--- config.mk ---
export PLATFORM = ihp-sg13g2
export DESIGN_NAME = hub75_bcm_scan_driver
export DESIGN_NICKNAME = d
export VERILOG_FILES = /design/src/rtl/hub75_bcm_scan_driver.sv
export SDC_FILE = /design/constraint.sdc
export NUM_CORES = 1
export LEC_CHECK = 0
export ABC_AREA = 1
export BUFFER_PORTS_ARGS = -buffer_cell sg13g2_buf_2
export CAP_MARGIN = 20
export CORE_ASPECT_RATIO = 2
export CORE_MARGIN = 30
export CORE_UTILIZATION = 50
export DETAILED_ROUTE_END_ITERATION = 16
export MAX_ROUTING_LAYER = Metal4
export PLACE_DENSITY = 0.71
export SYNTH_ARGS = -nofsm -noshare
export SYNTH_HDL_FRONTEND = slang
export SYNTH_SLANG_ARGS = --single-unit
export TNS_END_PERCENT = 10
--- constraint.sdc ---
create_clock -name clk -period 4.9 [get_ports clk]
set_input_delay 0.735 -clock clk [delete_from_list [all_inputs] [get_ports clk]]
set_output_delay 0.735 -clock clk [all_outputs]
set_load 0.02 [all_outputs]
--- src/rtl/hub75_bcm_scan_driver.sv ---
// HUB75 bit-coded-modulation scan driver: overlaps the shift of the next bitplane with the
// display period of the current one and swaps frame buffers only at frame boundaries.
// state | meaning
// IDLE  | disabled, outputs blanked, shadow config latched on ctrl_en
// CHECK | validate shadow config
// HALT  | invalid config, blanked until ctrl_en drops
// FILL  | shift the first plane before anything is shown
// BL    | blank, present row address
// LT    | latch pulse, load plane timers, start shifting the next plane
// SHOW  | on-time then blanked remainder; leave when period and shift are both done
module hub75_bcm_scan_driver #(
   parameter int N_CHAINS       = 2,
   parameter int N_ROWS_MAX     = 64,
   parameter int N_COLS_MAX     = 256,
   parameter int BITDEPTH_MAX   = 8,
   parameter int LSB_BLANK_MAX  = 255,
   parameter int CTRL_REG_WIDTH = 32,
   parameter int ADDR_W         = $clog2(N_ROWS_MAX*N_COLS_MAX)-1
) (
   input  logic                            clk,
   input  logic                            ctrl_rst,
   input  logic                            ctrl_en,
   input  logic [CTRL_REG_WIDTH-1:0]       ctrl_n_rows,
   input  logic [CTRL_REG_WIDTH-1:0]       ctrl_n_cols,
   input  logic [CTRL_REG_WIDTH-1:0]       ctrl_bitdepth,
   input  logic [CTRL_REG_WIDTH-1:0]       ctrl_lsb_blank,
   input  logic [CTRL_REG_WIDTH-1:0]       ctrl_brightness,
   input  logic                            ctrl_scan_mode,
   input  logic                            ctrl_buffer_req,
   output logic                            stat_buffer,
   output logic                            stat_frame_done,
   output logic                            stat_cfg_err,
   output logic                            mem_en,
   output logic                            mem_buffer,
   output logic [ADDR_W-1:0]               mem_addr,
   output logic [$clog2(BITDEPTH_MAX)-1:0] mem_bit,
   input  logic [6*N_CHAINS-1:0]           mem_din,
   output logic                            disp_clk,
   output logic                            disp_blank,
   output logic                            disp_latch,
   output logic [$clog2(N_ROWS_MAX)-2:0]   disp_addr,
   output logic [6*N_CHAINS-1:0]           disp_rgb
);

   localparam int RA_W  = $clog2(N_ROWS_MAX)-1;
   localparam int BW    = $clog2(BITDEPTH_MAX);
   localparam int PER_W = $clog2(LSB_BLANK_MAX+1) + BITDEPTH_MAX - 1;
   localparam int CNT_W = $clog2(2*N_COLS_MAX+1);
   localparam int DW    = 6*N_CHAINS;
   localparam int CW    = CTRL_REG_WIDTH;

   typedef enum logic [2:0] {S_IDLE, S_CHECK, S_HALT, S_FILL, S_BL, S_LT, S_SHOW} state_t;

   state_t            state_q, state_d;
   logic [CW-1:0]     rows_q, rows_d, cols_q, cols_d, depth_q, depth_d;
   logic [CW-1:0]     lsb_q, lsb_d, bri_q, bri_d;
   logic              zig_q, zig_d;
   logic [RA_W-1:0]   cur_k_q, cur_k_d, sh_k_q, sh_k_d;
   logic [BW-1:0]     cur_b_q, cur_b_d, sh_b_q, sh_b_d;
   logic              sh_busy_q, sh_busy_d;
   logic [CNT_W-1:0]  sh_cnt_q, sh_cnt_d;
   logic [PER_W-1:0]  per_q, per_d, on_q, on_d;
   logic              frame_seen_q, frame_seen_d;
   logic              stat_buffer_q, stat_buffer_d, stat_frame_done_q, stat_frame_done_d;
   logic              stat_cfg_err_q, stat_cfg_err_d;
   logic              disp_clk_q, disp_clk_d, disp_blank_q, disp_blank_d;
   logic              disp_latch_q, disp_latch_d;
   logic [RA_W-1:0]   disp_addr_q, disp_addr_d;
   logic [DW-1:0]     disp_rgb_q, disp_rgb_d;

   logic [RA_W-1:0]   s_m1, nx_k, sh_row;
   logic [BW-1:0]     d_m1, nx_b;
   logic [PER_W-1:0]  per_base, on_base;
   logic              sh_last, sh_done, cfg_bad;

   function automatic logic [RA_W-1:0] row_of(input logic [RA_W-1:0] k, input logic zig,
                                               input logic [RA_W-1:0] sm1);
      if (!zig)  return k;
      if (!k[0]) return k >> 1;
      return sm1 - (k >> 1);
   endfunction

   assign s_m1     = RA_W'((rows_q >> 1) - CW'(1));
   assign d_m1     = BW'(depth_q - CW'(1));
   assign nx_b     = (cur_b_q == d_m1) ? '0 : cur_b_q + BW'(1);
   assign nx_k     = (cur_b_q != d_m1) ? cur_k_q : ((cur_k_q == s_m1) ? '0 : cur_k_q + RA_W'(1));
   assign per_base = PER_W'(lsb_q);
   assign on_base  = (lsb_q > bri_q) ? PER_W'(lsb_q - bri_q) : '0;
   assign sh_row   = row_of(sh_k_q, zig_q, s_m1);
   assign sh_last  = sh_busy_q && (sh_cnt_q == CNT_W'(cols_q << 1));
   assign sh_done  = !sh_busy_q || sh_last;

   assign cfg_bad = (rows_q == '0) || rows_q[0] || (rows_q > CW'(N_ROWS_MAX)) ||
                    (cols_q == '0) || (cols_q > CW'(N_COLS_MAX)) ||
                    (depth_q == '0) || (depth_q > CW'(BITDEPTH_MAX)) ||
                    (lsb_q == '0) || (lsb_q > CW'(LSB_BLANK_MAX));

   // Even shift counts fetch a column, odd counts present it with disp_clk low.
   assign mem_en     = sh_busy_q && !sh_cnt_q[0] && !sh_last;
   assign mem_addr   = ADDR_W'(sh_row) * ADDR_W'(cols_q) + ADDR_W'(sh_cnt_q[CNT_W-1:1]);
   assign mem_bit    = sh_b_q;
   assign mem_buffer = stat_buffer_q;

   assign stat_buffer     = stat_buffer_q;
   assign stat_frame_done = stat_frame_done_q;
   assign stat_cfg_err    = stat_cfg_err_q;
   assign disp_clk        = disp_clk_q;
   assign disp_blank      = disp_blank_q;
   assign disp_latch      = disp_latch_q;
   assign disp_addr       = disp_addr_q;
   assign disp_rgb        = disp_rgb_q;

   always_comb begin
      state_d = state_q;
      rows_d = rows_q; cols_d = cols_q; depth_d = depth_q; lsb_d = lsb_q; bri_d = bri_q;
      zig_d = zig_q;
      cur_k_d = cur_k_q; cur_b_d = cur_b_q; sh_k_d = sh_k_q; sh_b_d = sh_b_q;
      sh_busy_d = sh_busy_q; sh_cnt_d = sh_cnt_q;
      per_d = per_q; on_d = on_q;
      frame_seen_d = frame_seen_q;
      stat_buffer_d = stat_buffer_q; stat_frame_done_d = 1'b0; stat_cfg_err_d = stat_cfg_err_q;
      disp_clk_d = 1'b0; disp_blank_d = 1'b1; disp_latch_d = 1'b0;
      disp_addr_d = disp_addr_q; disp_rgb_d = disp_rgb_q;

      if (sh_busy_q) begin
         sh_cnt_d  = sh_cnt_q + CNT_W'(1);
         sh_busy_d = !sh_last;
         if (sh_cnt_q[0]) disp_rgb_d = mem_din;
         else             disp_clk_d = (sh_cnt_q != '0);
      end

      unique case (state_q)
         S_IDLE: begin
            if (ctrl_en) begin
               rows_d = ctrl_n_rows; cols_d = ctrl_n_cols; depth_d = ctrl_bitdepth;
               lsb_d = ctrl_lsb_blank; bri_d = ctrl_brightness; zig_d = ctrl_scan_mode;
               state_d = S_CHECK;
            end
         end
         S_CHECK: begin
            if (cfg_bad) begin
               stat_cfg_err_d = 1'b1;
               state_d        = S_HALT;
            end else begin
               stat_cfg_err_d = 1'b0;
               stat_buffer_d  = ctrl_buffer_req;
               cur_k_d = '0; cur_b_d = '0; sh_k_d = '0; sh_b_d = '0;
               frame_seen_d = 1'b0;
               sh_busy_d = 1'b1; sh_cnt_d = '0;
               state_d = S_FILL;
            end
         end
         S_HALT: ;
         S_FILL: if (sh_done) state_d = S_BL;
         S_BL: begin
            disp_addr_d = row_of(cur_k_q, zig_q, s_m1);
            // The first plane of the new frame was prefetched from the old buffer.
            if (frame_seen_q && (cur_k_q == '0) && (cur_b_q == '0)) begin
               stat_frame_done_d = 1'b1;
               stat_buffer_d     = ctrl_buffer_req;
            end
            state_d = S_LT;
         end
         S_LT: begin
            disp_latch_d = 1'b1;
            per_d = per_base << cur_b_q;
            on_d  = on_base << cur_b_q;
            sh_k_d = nx_k; sh_b_d = nx_b;
            sh_busy_d = 1'b1; sh_cnt_d = '0;
            state_d = S_SHOW;
         end
         S_SHOW: begin
            disp_blank_d = (on_q == '0);
            if (on_q != '0)  on_d  = on_q - PER_W'(1);
            if (per_q != '0) per_d = per_q - PER_W'(1);
            if ((per_q <= PER_W'(1)) && sh_done) begin
               cur_k_d = sh_k_q; cur_b_d = sh_b_q;
               if ((sh_k_q == '0) && (sh_b_q == '0)) frame_seen_d = 1'b1;
               state_d = S_BL;
            end
         end
         default: state_d = S_IDLE;
      endcase

      if (!ctrl_en) begin
         state_d = S_IDLE;
         disp_blank_d = 1'b1; disp_clk_d = 1'b0; disp_latch_d = 1'b0;
         sh_busy_d = 1'b0;
         stat_frame_done_d = 1'b0;
         stat_buffer_d = stat_buffer_q;
      end
   end

   always_ff @(posedge clk) begin
      if (ctrl_rst) begin
         state_q <= S_IDLE;
         rows_q <= '0; cols_q <= '0; depth_q <= '0; lsb_q <= '0; bri_q <= '0; zig_q <= 1'b0;
         cur_k_q <= '0; cur_b_q <= '0; sh_k_q <= '0; sh_b_q <= '0;
         sh_busy_q <= 1'b0; sh_cnt_q <= '0; per_q <= '0; on_q <= '0;
         frame_seen_q <= 1'b0;
         stat_buffer_q <= 1'b0; stat_frame_done_q <= 1'b0; stat_cfg_err_q <= 1'b0;
         disp_clk_q <= 1'b0; disp_blank_q <= 1'b1; disp_latch_q <= 1'b0;
         disp_addr_q <= '0; disp_rgb_q <= '0;
      end else begin
         state_q <= state_d;
         rows_q <= rows_d; cols_q <= cols_d; depth_q <= depth_d; lsb_q <= lsb_d; bri_q <= bri_d;
         zig_q <= zig_d;
         cur_k_q <= cur_k_d; cur_b_q <= cur_b_d; sh_k_q <= sh_k_d; sh_b_q <= sh_b_d;
         sh_busy_q <= sh_busy_d; sh_cnt_q <= sh_cnt_d; per_q <= per_d; on_q <= on_d;
         frame_seen_q <= frame_seen_d;
         stat_buffer_q <= stat_buffer_d; stat_frame_done_q <= stat_frame_done_d;
         stat_cfg_err_q <= stat_cfg_err_d;
         disp_clk_q <= disp_clk_d; disp_blank_q <= disp_blank_d; disp_latch_q <= disp_latch_d;
         disp_addr_q <= disp_addr_d; disp_rgb_q <= disp_rgb_d;
      end
   end

endmodule

# == After elaboration in Yosys (flattened, before gate mapping) ==
# Index checks and enable logic that the tools add are counted.
# W data, S select, Z words.
# op_classes
addsub,11
multipliers,1
n_lt_le_gt_ge,6
n_eq_ne,17
n_shift,2
mux,51
bitwise_logic,5
n_reduce_logical,49
# ops
op,n
$logic_not A32 Y1,4
$mux W5,12
$pmux W15 S2,2
$mux W15,3
$gt A32 B32 Y1,1
$gt A32 B4 Y1 const B,1
$gt A32 B7 Y1 const B,1
$gt A32 B8 Y1 const B,1
$gt A32 B9 Y1 const B,1
$reduce_bool A15 Y1,2
$shl A15 B3 Y15,2
$sub A15 B1 Y15 const B,2
$pmux W3 S7,1
$mux W10,2
$pmux W10 S2,1
$pmux W5 S2,2
$mux W1,18
$le A15 B1 Y1 const B,1
$logic_not A15 Y1,1
$mux W3,5
$sub A15 B15 Y15,1
$ne A2 B2 Y1 const B,7
$add A13 B9 Y13,1
$mul A5 B13 Y13,1
29 further kinds,69
# totals
register_bits,245
inputBits,177
out_inout_bits,41
elab_cells,166

# == Logic depth before layout (Yosys ltp) ==
# Gate-level depths: netlist of run 1.
# depth
word_depth,11
mapped_depth,39
ltp_nobuf,36

# == Least setup slack after synthesis of run 1 ==
# OpenSTA, ideal clock, no wires.
# synth_timing
kind,register -> output
startpoint,reg rows_q[1]
endpoint,out mem_addr[11]
arrival_time_ps,2701
required_time_ps,4165
path_slack_ps,1464
path_stages_with_launch,35
n_path_buf,4
path_cell_list,dfrbpq_1 buf_16 nor2_2 xnor2_1 xnor2_1 nand2_2 nand3_1 nand2_1 nand2_2 nand2_2 a21oi_2 nand3_1 buf_4 nand2_2 nand2_1 nand3b_1 buf_4 nand2_2 nand2_1 nand3_1 buf_2 nand2_1 nand2_1 a21oi_1 a21oi_2 o21ai_1 nand2_2 nand2_2 nand2_2 nand3_1 nand3_1 nand2_2 nand2_2 nand2_1 xnor2_1
# synth_between
elab_chain_cells,6
# synth_rtl
element,line_no,rtl
"start, declared",55,"logic [CW-1:0] rows_q, rows_d, cols_q, cols_d, depth_q, depth_d;"
"start signal, assigned",206,rows_q <= rows_d; cols_q <= cols_d; depth_q <= depth_d; lsb_q <= lsb_d; bri_q <= bri_d;
$sub A5 B1 Y5,83,assign s_m1 = RA_W'((rows_q >> 1) - CW'(1));
$sub A5 B4 Y5,80,return sm1 - (k >> 1);
$mux W5,80,
$mux W5,79,if (!k[0]) return k >> 1;
$mul A5 B13 Y13,100,assign mem_addr = ADDR_W'(sh_row) * ADDR_W'(cols_q) + ADDR_W'(sh_cnt_q[CNT_W-1:1]);
$add A13 B9 Y13,100,
"end, declared",35,"output logic [ADDR_W-1:0] mem_addr,"
# No other way between the ends.

# == Worst setup path in the final report of run 1 ==
# layout_timing
startpoint,reg rows_q[1]
endpoint,out mem_addr[12]
# Same word-level chain as after synthesis.

==> implementation parameters, run 1 <==
Parameter                              Value

Synthesis
  Commonest cells in the synthesized netlist    sg13g2_inv_1 (314), sg13g2_a21oi_1 (298), sg13g2_o21ai_1 (287)
  Share of the synthesized area in compound gates (AO/OA/AOI/OAI)    a little over a fifth
  Commonest register cell after synthesis    sg13g2_dfrbpq_1
  Xor and xnor fraction of the mapped netlist area    6.35%
  Cell types with the largest area share after synthesis    sg13g2_dfrbpq_1 (42%), sg13g2_a21oi_1 (9.5%), sg13g2_o21ai_1 (9.2%), sg13g2_inv_1 (6.0%), sg13g2_nor2_1 (5.9%)
  Count of cell types in the netlist    33
  Largest family of logic cells by synthesized area    compound AO/OA/AOI/OAI gates
  Multiplexer share of the synthesized area    0.256%
  Post-synthesis simple-gate area fraction    between 15 and 20%
  Most common cell in the netlist    sg13g2_inv_1
  Warnings from Yosys    1
  Part of the Yosys area used for sequential elements    42.3%
  Mean area per synthesized cell    13.1 sq um
  Cell type contributing the most total cell area after synthesis    sg13g2_dfrbpq_1
  Top-area cell type share of the netlist area    a little over two fifths
  Syn Std Cell Area    28,400 sq um
  Cell count after synthesis    2,160
  Total of flip-flops plus latches after synthesis    245

Die
  Initial standard-cell utilization of the core    approximately half
  FP Rows    approximately 90
  Total Die Area    90,600 sq um
  Height of the die    between 300 and 400 um
  I/O pins    218
  Die X    228 um
  N_taps    0
  Core Region    56,500 sq um

STA
  Headroom to the max-slew limit    80.3%
  Slew at the pin with the worst max-slew slack    around 0.5 ns
  Period utilisation layout    a little over four fifths
  Time the final worst path needs with I/O delays and setup    a little over 4 ns
  Final setup vio count    0
  Unrepaired setup endpoints after global routing    no
  Number of pins exceeding their max-slew limit in the final report    0
  Final hold violation count    0
  Post-Route Skew    0.0103 ns
  Number of max-fanout violations in the final report    0
  Final-layout setup total negative slack    0 ns
  Fmax    between 0.2 and 0.25 GHz

Clocking
  Clock insertion delay at the later pin of the skew report    0.27 ns
  Clock root buffer    sg13g2_buf_16
  Post-CTS resize count    0
  Clock H-tree levels    3
  Number of buffers inserted for hold repair after clock tree synthesis    0
  Buffer levels on the longest clock path    3
  Number of clock sinks    245
  Setup Fix Bufs, Post-CTS    0
  Clock transition time at the flip-flop clock pins of the worst setup and hold paths    0.03 ns
  Clock tree from TritonCTS    done
  Number of buffers created by CTS    40

Setup path
  Max Fanout on Critical Path    8
  Endpoint arrival time on the critical path    3.42 ns
  Critical-path cell with the highest stage delay    sg13g2_xnor2_1
  Required arrival time at the worst endpoint    between 4 and 5 ns
  Category of cells accounting for the largest share of critical-path delay    simple AND/OR/NAND/NOR gates
  Worst Path Buf+Inv    3
  Most Frequent Cell on Critical Path    sg13g2_nand2_2
  Endpoint kind of the worst setup timing path    output port
  Startpoint Class    flip-flop
  Largest stage delay on the critical path    0.26 ns
  Class of the most critical setup path    reg2out

Min path
  Worst min path class    reg2reg

Layout
  Share of cells above drive strength 1    11.2%
  Antenna diode count    0
  Number of nets in the layout    2,830
  Signed area change from the synthesized netlist to the final layout    19.3%
  Finished Layout Cells    2,653

Route
  Routed vias/inst    approximately 5.6
  Post-DR wirelength/cell    22.9 um
  Total vias in the final route    14,753
  Routed WL    60,700 um
  DRC violations left    0
  Number of iterations in the first detailed-routing pass    4
  Count of nets left with antenna violations after detail routing    0
  Initial drt markers    595

Placement
  Buffers on Ports    217
  Placed wire-length estimate    50,300 um
  Weighted congestion at the end of routability-driven global placement    between 0.6 and 0.7
  # placed instances    2,611

Global route
  All-Layer GR Usage    12.1%
  Maximum number of pins on one net before global-route repair    9
  Via count of the first global-routing pass    14,946
  Global-route wire length before repair    93,700 um
  Total overflow reported by the global router    0
  Initial antenna violation count    0

Run status
  Run status    completed

Pwr
  Peak supply drop    slightly above 3000 uV
  Total power per unit cell area    157 nW/um^2
  LEAKAGE    between 1500 and 2000 nW

Run
  Maxcap violations    0
-- metrics by stage --
stage / total power, W / hold slack [ns] / cell area, sq um / worst slack [ns] / util [%]
2_1_floorplan: 0.00330 / 0.262 / 30100 / 1.46 / -
3_3_place_gp: 0.00348 / 0.274 / 31900 / 1.10 / 56.5
3_5_place_dp: 0.00349 / 0.278 / 31900 / 1.04 / 56.5
4_1_cts: 0.00535 / 0.285 / 33800 / 0.720 / 59.9
5_1_grt: 0.00550 / 0.301 / 33800 / 0.344 / 59.9
6_report: 0.00532 / 0.283 / 33800 / 0.746 / 59.9
-- routing by layer --
layer   track usage [%]  up-vias  wire (um)
Metal5                -        -          0
Metal4            0.219        0       1810
Metal3             15.1      279      29200
Metal2             20.2     6464      29600
Metal1                -     8010          -
-- layout by cell type (no fill, tap or decap) --
| cell type | instances |
|---|---|
| sg13g2_inv_1 | 314 |
| sg13g2_a21oi_1 | 298 |
| sg13g2_o21ai_1 | 287 |
| sg13g2_dfrbpq_1 | 245 |
| sg13g2_tiehi | 245 |
| sg13g2_nor2_1 | 232 |
| sg13g2_buf_2 | 217 |
| sg13g2_nand2_1 | 194 |
| sg13g2_buf_1 | 136 |
| sg13g2_xnor2_1 | 83 |
| sg13g2_nand3_1 | 49 |
| sg13g2_xor2_1 | 41 |
| sg13g2_nor3_1 | 41 |
| sg13g2_buf_16 | 41 |
| sg13g2_nand4_1 | 36 |
| sg13g2_nor4_1 | 34 |
| sg13g2_nand2b_1 | 31 |
| sg13g2_nand2_2 | 25 |
| sg13g2_a22oi_1 | 24 |
| sg13g2_nor2b_1 | 14 |
| sg13g2_a221oi_1 | 14 |
| sg13g2_a21o_1 | 13 |
| sg13g2_and2_1 | 13 |
| sg13g2_inv_2 | 4 |
| sg13g2_nor2_2 | 4 |
| sg13g2_or2_1 | 4 |
| sg13g2_mux2_1 | 4 |
| sg13g2_inv_4 | 3 |
| sg13g2_nand3b_1 | 3 |
| sg13g2_a21oi_2 | 2 |
| sg13g2_and3_1 | 1 |
| sg13g2_buf_8 | 1 |
-- cell type report --
type,instances,area (sq um)
fill,3158,22700
multi-input combinational,1447,13400
sequential,245,12000
timing repair buffer,353,2960
clock buffer,42,1880
tie,245,1780
inverter,321,1770
-- state kept, by name, indices dropped and copies added (netlist names) --
register,count
bri_q,32
cols_q,32
depth_q,32
lsb_q,32
rows_q,32
on_q,15
per_q,15
disp_rgb,12
sh_cnt_q,10
cur_k_q,5
disp_addr,5
sh_k_q,5
cur_b_q,3
mem_bit,3
state_q,3
disp_blank,1
disp_clk,1
disp_latch,1
frame_seen_q,1
mem_buffer,1
sh_busy_q,1
stat_cfg_err,1
stat_frame_done,1
zig_q,1
-- logic make-up after synthesis --
family,count (synthesis)
flip-flops,245
other,1
AO/OA/AOI/OAI,638
AND/OR/NAND/NOR,681
multiplexers,4
XOR/XNOR,124
buffers and inverters,467
-- final timing paths --
kind | startpoint | endpoint | slack (ns) | cells past startpoint
worst min register to register | disp_rgb[5] | disp_rgb[5] | 0.28 | 2
worst max-delay path | rows_q[1] | mem_addr[12] | 0.75 | 32
worst max register to register | bri_q[1] | on_q[14] | 1.84 | 26
worst min-delay path | disp_rgb[5] | disp_rgb[5] | 0.28 | 2
-- tightest hold or removal path, delay by kind of cell (launching register included) --
family                 cells  cell delay, ns
flip-flops                 1            0.17
buffers and inverters      1            0.03
AO/OA/AOI/OAI              1            0.05
-- power by group --
group / internal [W] / switching (W) / total, W
Sequential: 0.00285 / 0.0000433 / 0.00289
Combinational: 0.000213 / 0.000377 / 0.000590
Clock: 0.00123 / 0.000611 / 0.00184
No activity file was read; power rests on OpenSTA's default activity.
==> run 2, diff against run 1 <==
--- a/config.mk
+++ b/config.mk
@@ -13,7 +13,7 @@
 export CORE_UTILIZATION = 50
 export DETAILED_ROUTE_END_ITERATION = 16
 export MAX_ROUTING_LAYER = Metal4
-export PLACE_DENSITY = 0.71
+export PLACE_DENSITY = 0.74
 export SYNTH_ARGS = -nofsm -noshare
 export SYNTH_HDL_FRONTEND = slang
 export SYNTH_SLANG_ARGS = --single-unit
==> constraint.sdc (replaced) <==
create_clock -name clk -period 3.6 [get_ports clk]
set_input_delay 0.54 -clock clk [delete_from_list [all_inputs] [get_ports clk]]
set_output_delay 0.54 -clock clk [all_outputs]
set_load 0.02 [all_outputs]
==> implementation parameters, run 2 (synthesized netlist as in run 1, its figures left out) <==
Parameter                              Value

Run status
  Run status    finished, violations left
  Violated checks    negative setup slack

Die
  Total Die Area    90,600 sq um (unchanged)
  FP Rows    89 (unchanged)
  Core Region    56,500 sq um (unchanged)
  Initial standard-cell utilization of the core    50.2% (unchanged)
  N_taps    0 (unchanged)
  Height of the die    397 um (unchanged)
  I/O pins    218 (unchanged)
  Die X    228 um (unchanged)

Setup path
  Most Frequent Cell on Critical Path    sg13g2_nand2_2
  Critical-path cell with the highest stage delay    sg13g2_dfrbpq_2
  Max Fanout on Critical Path    6 (-2)
  Endpoint kind of the worst setup timing path    output port
  Startpoint Class    flip-flop
  Endpoint arrival time on the critical path    3.20 ns (-0.22 ns)
  Worst Path Buf+Inv    7 (+4)
  Class of the most critical setup path    reg2out
  Category of cells accounting for the largest share of critical-path delay    simple AND/OR/NAND/NOR gates
  Largest stage delay on the critical path    0.21 ns (-0.05 ns)
  Required arrival time at the worst endpoint    3.06 ns (-1.10 ns)

Clocking
  Number of buffers inserted for hold repair after clock tree synthesis    0 (unchanged)
  Clock root buffer    sg13g2_buf_16
  Clock tree from TritonCTS    done
  Number of buffers created by CTS    40 (unchanged)
  Clock H-tree levels    3 (unchanged)
  Clock transition time at the flip-flop clock pins of the worst setup and hold paths    0.02 ns (about the same)
  Buffer levels on the longest clock path    3 (unchanged)
  Clock insertion delay at the later pin of the skew report    0.26 ns (about the same)
  Number of clock sinks    245 (unchanged)

Route
  Routed WL    62,400 um (+2.9%)
  Number of iterations in the first detailed-routing pass    5 (+1)
  Post-DR wirelength/cell    23.2 um (+1.3%)
  Total vias in the final route    15,212 (+3.1%)
  Routed vias/inst    5.65 (+1.5%)
  Count of nets left with antenna violations after detail routing    0 (unchanged)
  Initial drt markers    708 (+19%)
  DRC violations left    0 (unchanged)

STA
  Final setup vio count    5 (+5)
  Slew at the pin with the worst max-slew slack    0.504 ns (+0.00927 ns)
  Time the final worst path needs with I/O delays and setup    3.74 ns
  Number of pins exceeding their max-slew limit in the final report    0 (unchanged)
  Period utilisation layout    104%
  Number of max-fanout violations in the final report    0 (unchanged)
  Final hold violation count    0 (unchanged)
  Worst Hold Margin    0.284 ns (+0.00105 ns)
  Headroom to the max-slew limit    79.9% (-0.37 points)
  Worst-case setup margin in the final layout    -0.141 ns (-0.888 ns)
  Fmax    0.267 GHz
  Unrepaired setup endpoints after global routing    yes
  Post-Route Skew    0.00885 ns (-0.00145 ns)

Global route
  All-Layer GR Usage    12.3% (+0.20 points)
  Metal3 Resource Use GR    15.0% (-0.18 points)
  Total overflow reported by the global router    0 (unchanged)
  Initial antenna violation count    0 (unchanged)
  Global-route wire length before repair    96,400 um (+2.8%)
  Metal4 layer usage reported by global route    0.138% (-0.081 points)
  Metal2 track demand over resource    21.1% (+0.94 points)
  Maximum number of pins on one net before global-route repair    9 (unchanged)
  Highest-utilization routing layer at the global route stage    Metal2
  Via count of the first global-routing pass    15,120 (+1.2%)

Layout
  Multi-input gate area    13,500 sq um (+0.30%)
  Signed area change from the synthesized netlist to the final layout    20.6%
  Commonest cells after routing, fill and taps aside    sg13g2_inv_1 (313), sg13g2_a21oi_1 (294), sg13g2_o21ai_1 (287)
  Commonest non-fill, non-tap cell in the layout    sg13g2_inv_1
  Fill cells    3,124 (-1.1%)
  Seq. cell area    12,000 sq um (about the same)
  Share of cells above drive strength 1    11.5% (+0.35 points)
  Antenna diode count    0 (unchanged)
  Number of nets in the layout    2,871 (+1.4%)
  Final Instance Area    34,200 sq um (+1.1%)

Placement
  Area after detailed placement    32,000 sq um (about the same)
  Weighted congestion at the end of routability-driven global placement    0.695 (-0.11%)
  Placed wire-length estimate    50,900 um (+1.2%)
  Buffers on Ports    217 (unchanged)

Pwr
  Total power per unit cell area    212 nW/um^2 (+35%)
  Int Pwr    0.00585 W (+36%)
  Switching pwr    0.00140 W (+36%)
  Portion of total power attributed to sequential cells    54.2% (about the same)
  Peak supply drop    4880 uV (+62%)
  LEAKAGE    1560 nW (-0.60%)
  Clock network power share    34.4% (-0.3 points)
  Total power after layout    0.00725 W (+36%)
  Switching share of power    19.3% (-0.055 points)
  Combinational group share of total power    11.4% (+0.3 points)

Run
  Maxcap violations    0 (unchanged)

Min path
  Worst min path class    reg2reg
## run 2: changes by cell type in the layout (fill, tap and decap cells not counted), sizes merged
| cell | change |
|---|---|
| buf | +41 |
## run 2: repair_timing
action / in CTS / in global routing
gates resized for setup: 8 / 4
pin swaps: 24 / 17
gates cloned: 0 / 0
setup buffers: 34 / 6
setup endpoints to repair: 4 / 7
## run 2: area by class of cell
| type | instances | share of cell area, % |
|---|---|---|
| multi-input cells | 1447 | 39.4 |
| flip-flops and latches | 245 | 35.1 |
| repair buffers | 394 | 9.57 |
| clock buffers | 42 | 5.51 |
| tie cells | 245 | 5.20 |
| inverters | 321 | 5.18 |
## run 2: final timing paths
path,start,endpoint,slack [ns],depth (start not counted)
max,rows_q[1],mem_addr[12],-0.14,34
min,cols_q[24],cols_q[24],0.28,2
max reg2reg,bri_q[1],on_q[14],0.51,26
min reg2reg,cols_q[24],cols_q[24],0.28,2
## run 2: per-stage QoR
| step | setup TNS, ns | std cells | setup slack (ns) | utilization (%) |
|---|---|---|---|---|
| finish | -0.601 | 2694 | -0.141 | 60.5 |
| global route | -2.59 | 2694 | -0.477 | 60.5 |
| CTS | -0.312 | 2688 | -0.111 | 60.4 |
| detailed placement | 0 | 2612 | 0.0589 | 56.5 |
| global placement | 0 | 2612 | 0.158 | 56.5 |
| floorplan | 0 | 2404 | 0.359 | - |
## run 2: power groups by stage
stage | registers (W) | logic (W) | clock network [W]
2_1_floorplan | 0.00393 | 0.000559 | 0
3_5_place_dp | 0.00396 | 0.000802 | 0
5_1_grt | 0.00394 | 0.000930 | 0.00260
4_1_cts | 0.00393 | 0.000816 | 0.00252
6_report | 0.00393 | 0.000824 | 0.00249
3_3_place_gp | 0.00395 | 0.000786 | 0
## run 2: layer usage
layer	wire [um]	vias up	part of all wire [%]
Metal1	-	8090	-
Metal2	30600	6691	49
Metal3	29300	431	47
Metal4	2510	0	4.0
Metal5	0	-	0
## run 2: worst register-to-register path, delay by kind of cell, from the launching register on
| kind | cells | stage delay [ns] |
|---|---|---|
| AO/OA/AOI/OAI | 15 | 1.76 |
| AND/OR/NAND/NOR | 6 | 0.47 |
| buffers and inverters | 4 | 0.34 |
| XOR/XNOR | 1 | 0.15 |
| flip-flops | 1 | 0.22 |
==> run 3, diff against run 2 <==
--- a/config.mk
+++ b/config.mk
@@ -5,15 +5,16 @@
 export SDC_FILE = /design/constraint.sdc
 export NUM_CORES = 1
 export LEC_CHECK = 0
-export ABC_AREA = 1
+export ABC_AREA = 0
 export BUFFER_PORTS_ARGS = -buffer_cell sg13g2_buf_2
 export CAP_MARGIN = 20
 export CORE_ASPECT_RATIO = 2
 export CORE_MARGIN = 30
 export CORE_UTILIZATION = 50
+export CTS_BUF_LIST = sg13g2_buf_8 sg13g2_buf_16
 export DETAILED_ROUTE_END_ITERATION = 16
 export MAX_ROUTING_LAYER = Metal4
-export PLACE_DENSITY = 0.74
+export PLACE_DENSITY = 0.73
 export SYNTH_ARGS = -nofsm -noshare
 export SYNTH_HDL_FRONTEND = slang
 export SYNTH_SLANG_ARGS = --single-unit
==> implementation parameters, run 3 <==
Parameter                              Value

STA
  Final setup vio count    6 (+1)
  Time the final worst path needs with I/O delays and setup    3.88 ns (+0.138 ns)
  Post-Route Skew    0.00798 ns (-0.000877 ns)
  Worst Hold Margin    0.296 ns (+0.0115 ns)
  Fmax    0.258 GHz (-3.5%)
  Headroom to the max-slew limit    81.1% (+1.2 points)
  Number of max-fanout violations in the final report    0 (unchanged)
  Period utilisation layout    108% (+3.8 points)
  Final hold violation count    0 (unchanged)
  Slew at the pin with the worst max-slew slack    0.473 ns (-0.0308 ns)
  Worst-case setup margin in the final layout    -0.279 ns (-0.138 ns)
  Unrepaired setup endpoints after global routing    yes
  Number of pins exceeding their max-slew limit in the final report    0 (unchanged)

Layout
  Commonest non-fill, non-tap cell in the layout    sg13g2_nand2_1
  Multi-input gate area    17,200 sq um (+28%)
  Share of cells above drive strength 1    11.3% (-0.21 points)
  Antenna diode count    0 (unchanged)
  Core occupancy in the finished layout    59.5% (-0.99 points)
  Finished Layout Cells    2,911 (+8.1%)
  Signed area change from the synthesized netlist to the final layout    18.6%
  Seq. cell area    12,000 sq um (about the same)
  Final Instance Area    37,500 sq um (+9.8%)
  Fill cells    3,560 (+14%)
  Number of nets in the layout    3,088 (+7.6%)
  Commonest cells after routing, fill and taps aside    sg13g2_nand2_1 (491), sg13g2_a21oi_1 (288), sg13g2_buf_1 (283)

Setup path
  Class of the most critical setup path    reg2out
  Number of cells on the worst reg-to-reg path    17 (-35%)
  Startpoint Class    flip-flop
  Required arrival time at the worst endpoint    3.06 ns (about the same)
  Category of cells accounting for the largest share of critical-path delay    buffers and inverters
  Endpoint of the lowest-slack register-to-register path    on_q[12]
  Reg2reg setup slack    0.65 ns (+0.14 ns)
  Worst Path Buf+Inv    16 (+9)
  Largest stage delay on the critical path    0.22 ns (about the same)
  Critical-path cell with the highest stage delay    sg13g2_o21ai_1
  Max Fanout on Critical Path    7 (+1)
  Most Frequent Cell on Critical Path    sg13g2_buf_1
  Reg2reg start    lsb_q[0]
  Endpoint kind of the worst setup timing path    output port
  Endpoint arrival time on the critical path    3.34 ns (+0.14 ns)

Pwr
  Total power per unit cell area    191 nW/um^2 (-10%)
  Total power after layout    0.00716 W (-1.3%)
  LEAKAGE    1770 nW (+13%)
  Peak supply drop    4700 uV (-3.8%)

Min path
  Worst hold path startpoint    depth_q[31]
  Capture endpoint of the worst hold path    depth_q[31]
  Hold Path Stages    2 (unchanged)
  Worst min path class    reg2reg

Route
  Metal3 WL    33,800 um (+15%)
  Wl on Metal2    35,300 um (+16%)
  Count of nets left with antenna violations after detail routing    0 (unchanged)
  Initial drt markers    1,209 (+71%)
  Routed vias/inst    5.93 (+4.9%)
  Total vias in the final route    17,248 (+13%)
  DRC violations left    0 (unchanged)
  Metal4 WL post-DR    2850 um (+13%)
  Post-DR wirelength/cell    24.7 um (+6.7%)
  Routed WL    72,000 um (+15%)
  Number of iterations in the first detailed-routing pass    8 (+3)

Placement
  Buffers on Ports    217 (unchanged)
  Area after detailed placement    34,500 sq um (+8.1%)
  # placed instances    2,748 (+5.2%)
  Weighted congestion at the end of routability-driven global placement    0.708 (+1.9%)
  Placed wire-length estimate    57,000 um (+12%)

Synthesis
  Part of the Yosys area used for sequential elements    37.9% (-4.4 points)
  Count of cell types in the netlist    41 (+24%)
  Total of flip-flops plus latches after synthesis    245 (unchanged)
  Mean area per synthesized cell    13.4 sq um (+2.3%)
  Top-area cell type share of the netlist area    37.9% (-4.4 points)
  Commonest cells in the synthesized netlist    sg13g2_nand2_1 (495), sg13g2_a21oi_1 (294), sg13g2_dfrbpq_1 (245)
  Commonest register cell after synthesis    sg13g2_dfrbpq_1
  Most common cell in the netlist    sg13g2_nand2_1
  Warnings from Yosys    1 (unchanged)
  Syn Std Cell Area    31,700 sq um (+12%)
  Cell count after synthesis    2,356 (+9.1%)
  Cell types with the largest area share after synthesis    sg13g2_dfrbpq_1 (38%), sg13g2_nand2_1 (11%), sg13g2_a21oi_1 (8.4%), sg13g2_xnor2_1 (5.0%), sg13g2_buf_1 (4.6%)
  Cell type contributing the most total cell area after synthesis    sg13g2_dfrbpq_1

Global route
  All-Layer GR Usage    12.9% (+0.63 points)
  Total overflow reported by the global router    0 (unchanged)
  Maximum number of pins on one net before global-route repair    9 (unchanged)
  Global-route wire length before repair    110,000 um (+14%)
  Via count of the first global-routing pass    17,047 (+13%)
  Initial antenna violation count    0 (unchanged)

Die
  FP Rows    94 (+5.6%)
  Die X    238 um (+4.2%)
  Total Die Area    98,900 sq um (+9.2%)
  Core Region    63,100 sq um (+12%)
  Height of the die    416 um (+4.8%)
  N_taps    0 (unchanged)
  Initial standard-cell utilization of the core    50.2% (about the same)
  I/O pins    218 (unchanged)

Clocking
  Clock root buffer    sg13g2_buf_16
  Number of buffers inserted for hold repair after clock tree synthesis    0 (unchanged)
  Clock tree from TritonCTS    done
  Clock H-tree levels    3 (unchanged)
  Number of buffers created by CTS    40 (unchanged)
  Buffer levels on the longest clock path    3 (unchanged)
  Number of clock sinks    245 (unchanged)
  Clock insertion delay at the later pin of the skew report    0.26 ns (about the same)
  Clock transition time at the flip-flop clock pins of the worst setup and hold paths    0.02 ns (about the same)

Run status
  Violated checks    negative setup slack
  Run status    finished, violations left

Run
  Maxcap violations    0 (unchanged)
[run 3: cell count changes in the layout (fill, tap and decap cells not counted), sizes merged, moves of 25 or more]
| cell | before | now |
|---|---|---|
| nand2 | 219 | 495 |
| inv | 321 | 53 |
| buf | 436 | 569 |
| o21ai | 287 | 158 |
| nor2 | 236 | 177 |
| and2 | 13 | 50 |
| mux2 | 4 | 35 |
| xnor2 | 83 | 110 |
| nand2b | 31 | 57 |
| a22oi | 24 | 49 |
[run 3: power breakdown]
part,internal (W),switching (W)
clock,0.00168,0.000837
combinational,0.000307,0.000450
sequential,0.00382,0.0000649
total,0.00581,0.00135
[run 3: logic make-up after synthesis]
| family | Yosys count | synth area share (%) |
|---|---|---|
| other | 1 | 0.0229 |
| xor gates and xnor gates | 154 | 7.06 |
| AOI/OAI and AO/OA | 567 | 17.5 |
| buffers and inverters | 311 | 8.04 |
| and+or+nand+nor | 1040 | 27.1 |
| DFF | 245 | 37.9 |
| muxes | 38 | 2.38 |
[run 3: what timing repair did]
| item | in CTS | in global routing |
|---|---|---|
| pin swaps | 50 | 45 |
| setup buffers | 81 | 41 |
| setup endpoints to repair | 5 | 8 |
| resized for setup | 34 | 14 |
[run 3: metrics by stage]
stage / setup TNS [ns] / setup slack [ns]
2_1_floorplan: 0 / 0.316
3_3_place_gp: 0 / 0.0124
3_5_place_dp: -0.116 / -0.0607
4_1_cts: -0.0137 / -0.00489
5_1_grt: -2.99 / -0.495
6_report: -1.33 / -0.279
[run 3: area by class of cell]
class / instances / area share, %
inverter: 53 / 0.788
timing repair buffer: 527 / 11.7
multi-input combinational: 1799 / 45.8
clock buffer: 42 / 5.02
sequential: 245 / 32.0
tie: 245 / 4.74
[run 3: how the worst max path moves through the flow]
| stage | start | endpoint | slack [ns] | cells after the start |
|---|---|---|---|---|
| floorplan | rows_q[1] | mem_addr[12] | 0.32 | 22 |
| global placement | rows_q[2] | mem_addr[11] | 0.01 | 19 |
| detailed placement | rows_q[2] | mem_addr[11] | -0.06 | 19 |
| CTS | rows_q[2] | mem_addr[11] | -0.005 | 23 |
| global route | sh_k_q[1] | mem_addr[11] | -0.49 | 20 |
| finish | rows_q[2] | mem_addr[5] | -0.28 | 30 |
[run 3: worst register-to-register path, delay by kind of cell (launching register included)]
kind            cells  stage delay, ns
simple gates        6            0.84
compound gates     10            1.52
buf+inv             1            0.18
flops               1            0.28
[run 3: routing by layer]
metal   vias up  track usage [%]  part of all wire, %
Metal3      522             15.5                   47
Metal1     8978                -                    -
Metal4        0            0.163                  4.0
Metal2     7748             22.3                   49
Metal5        -                -                    0
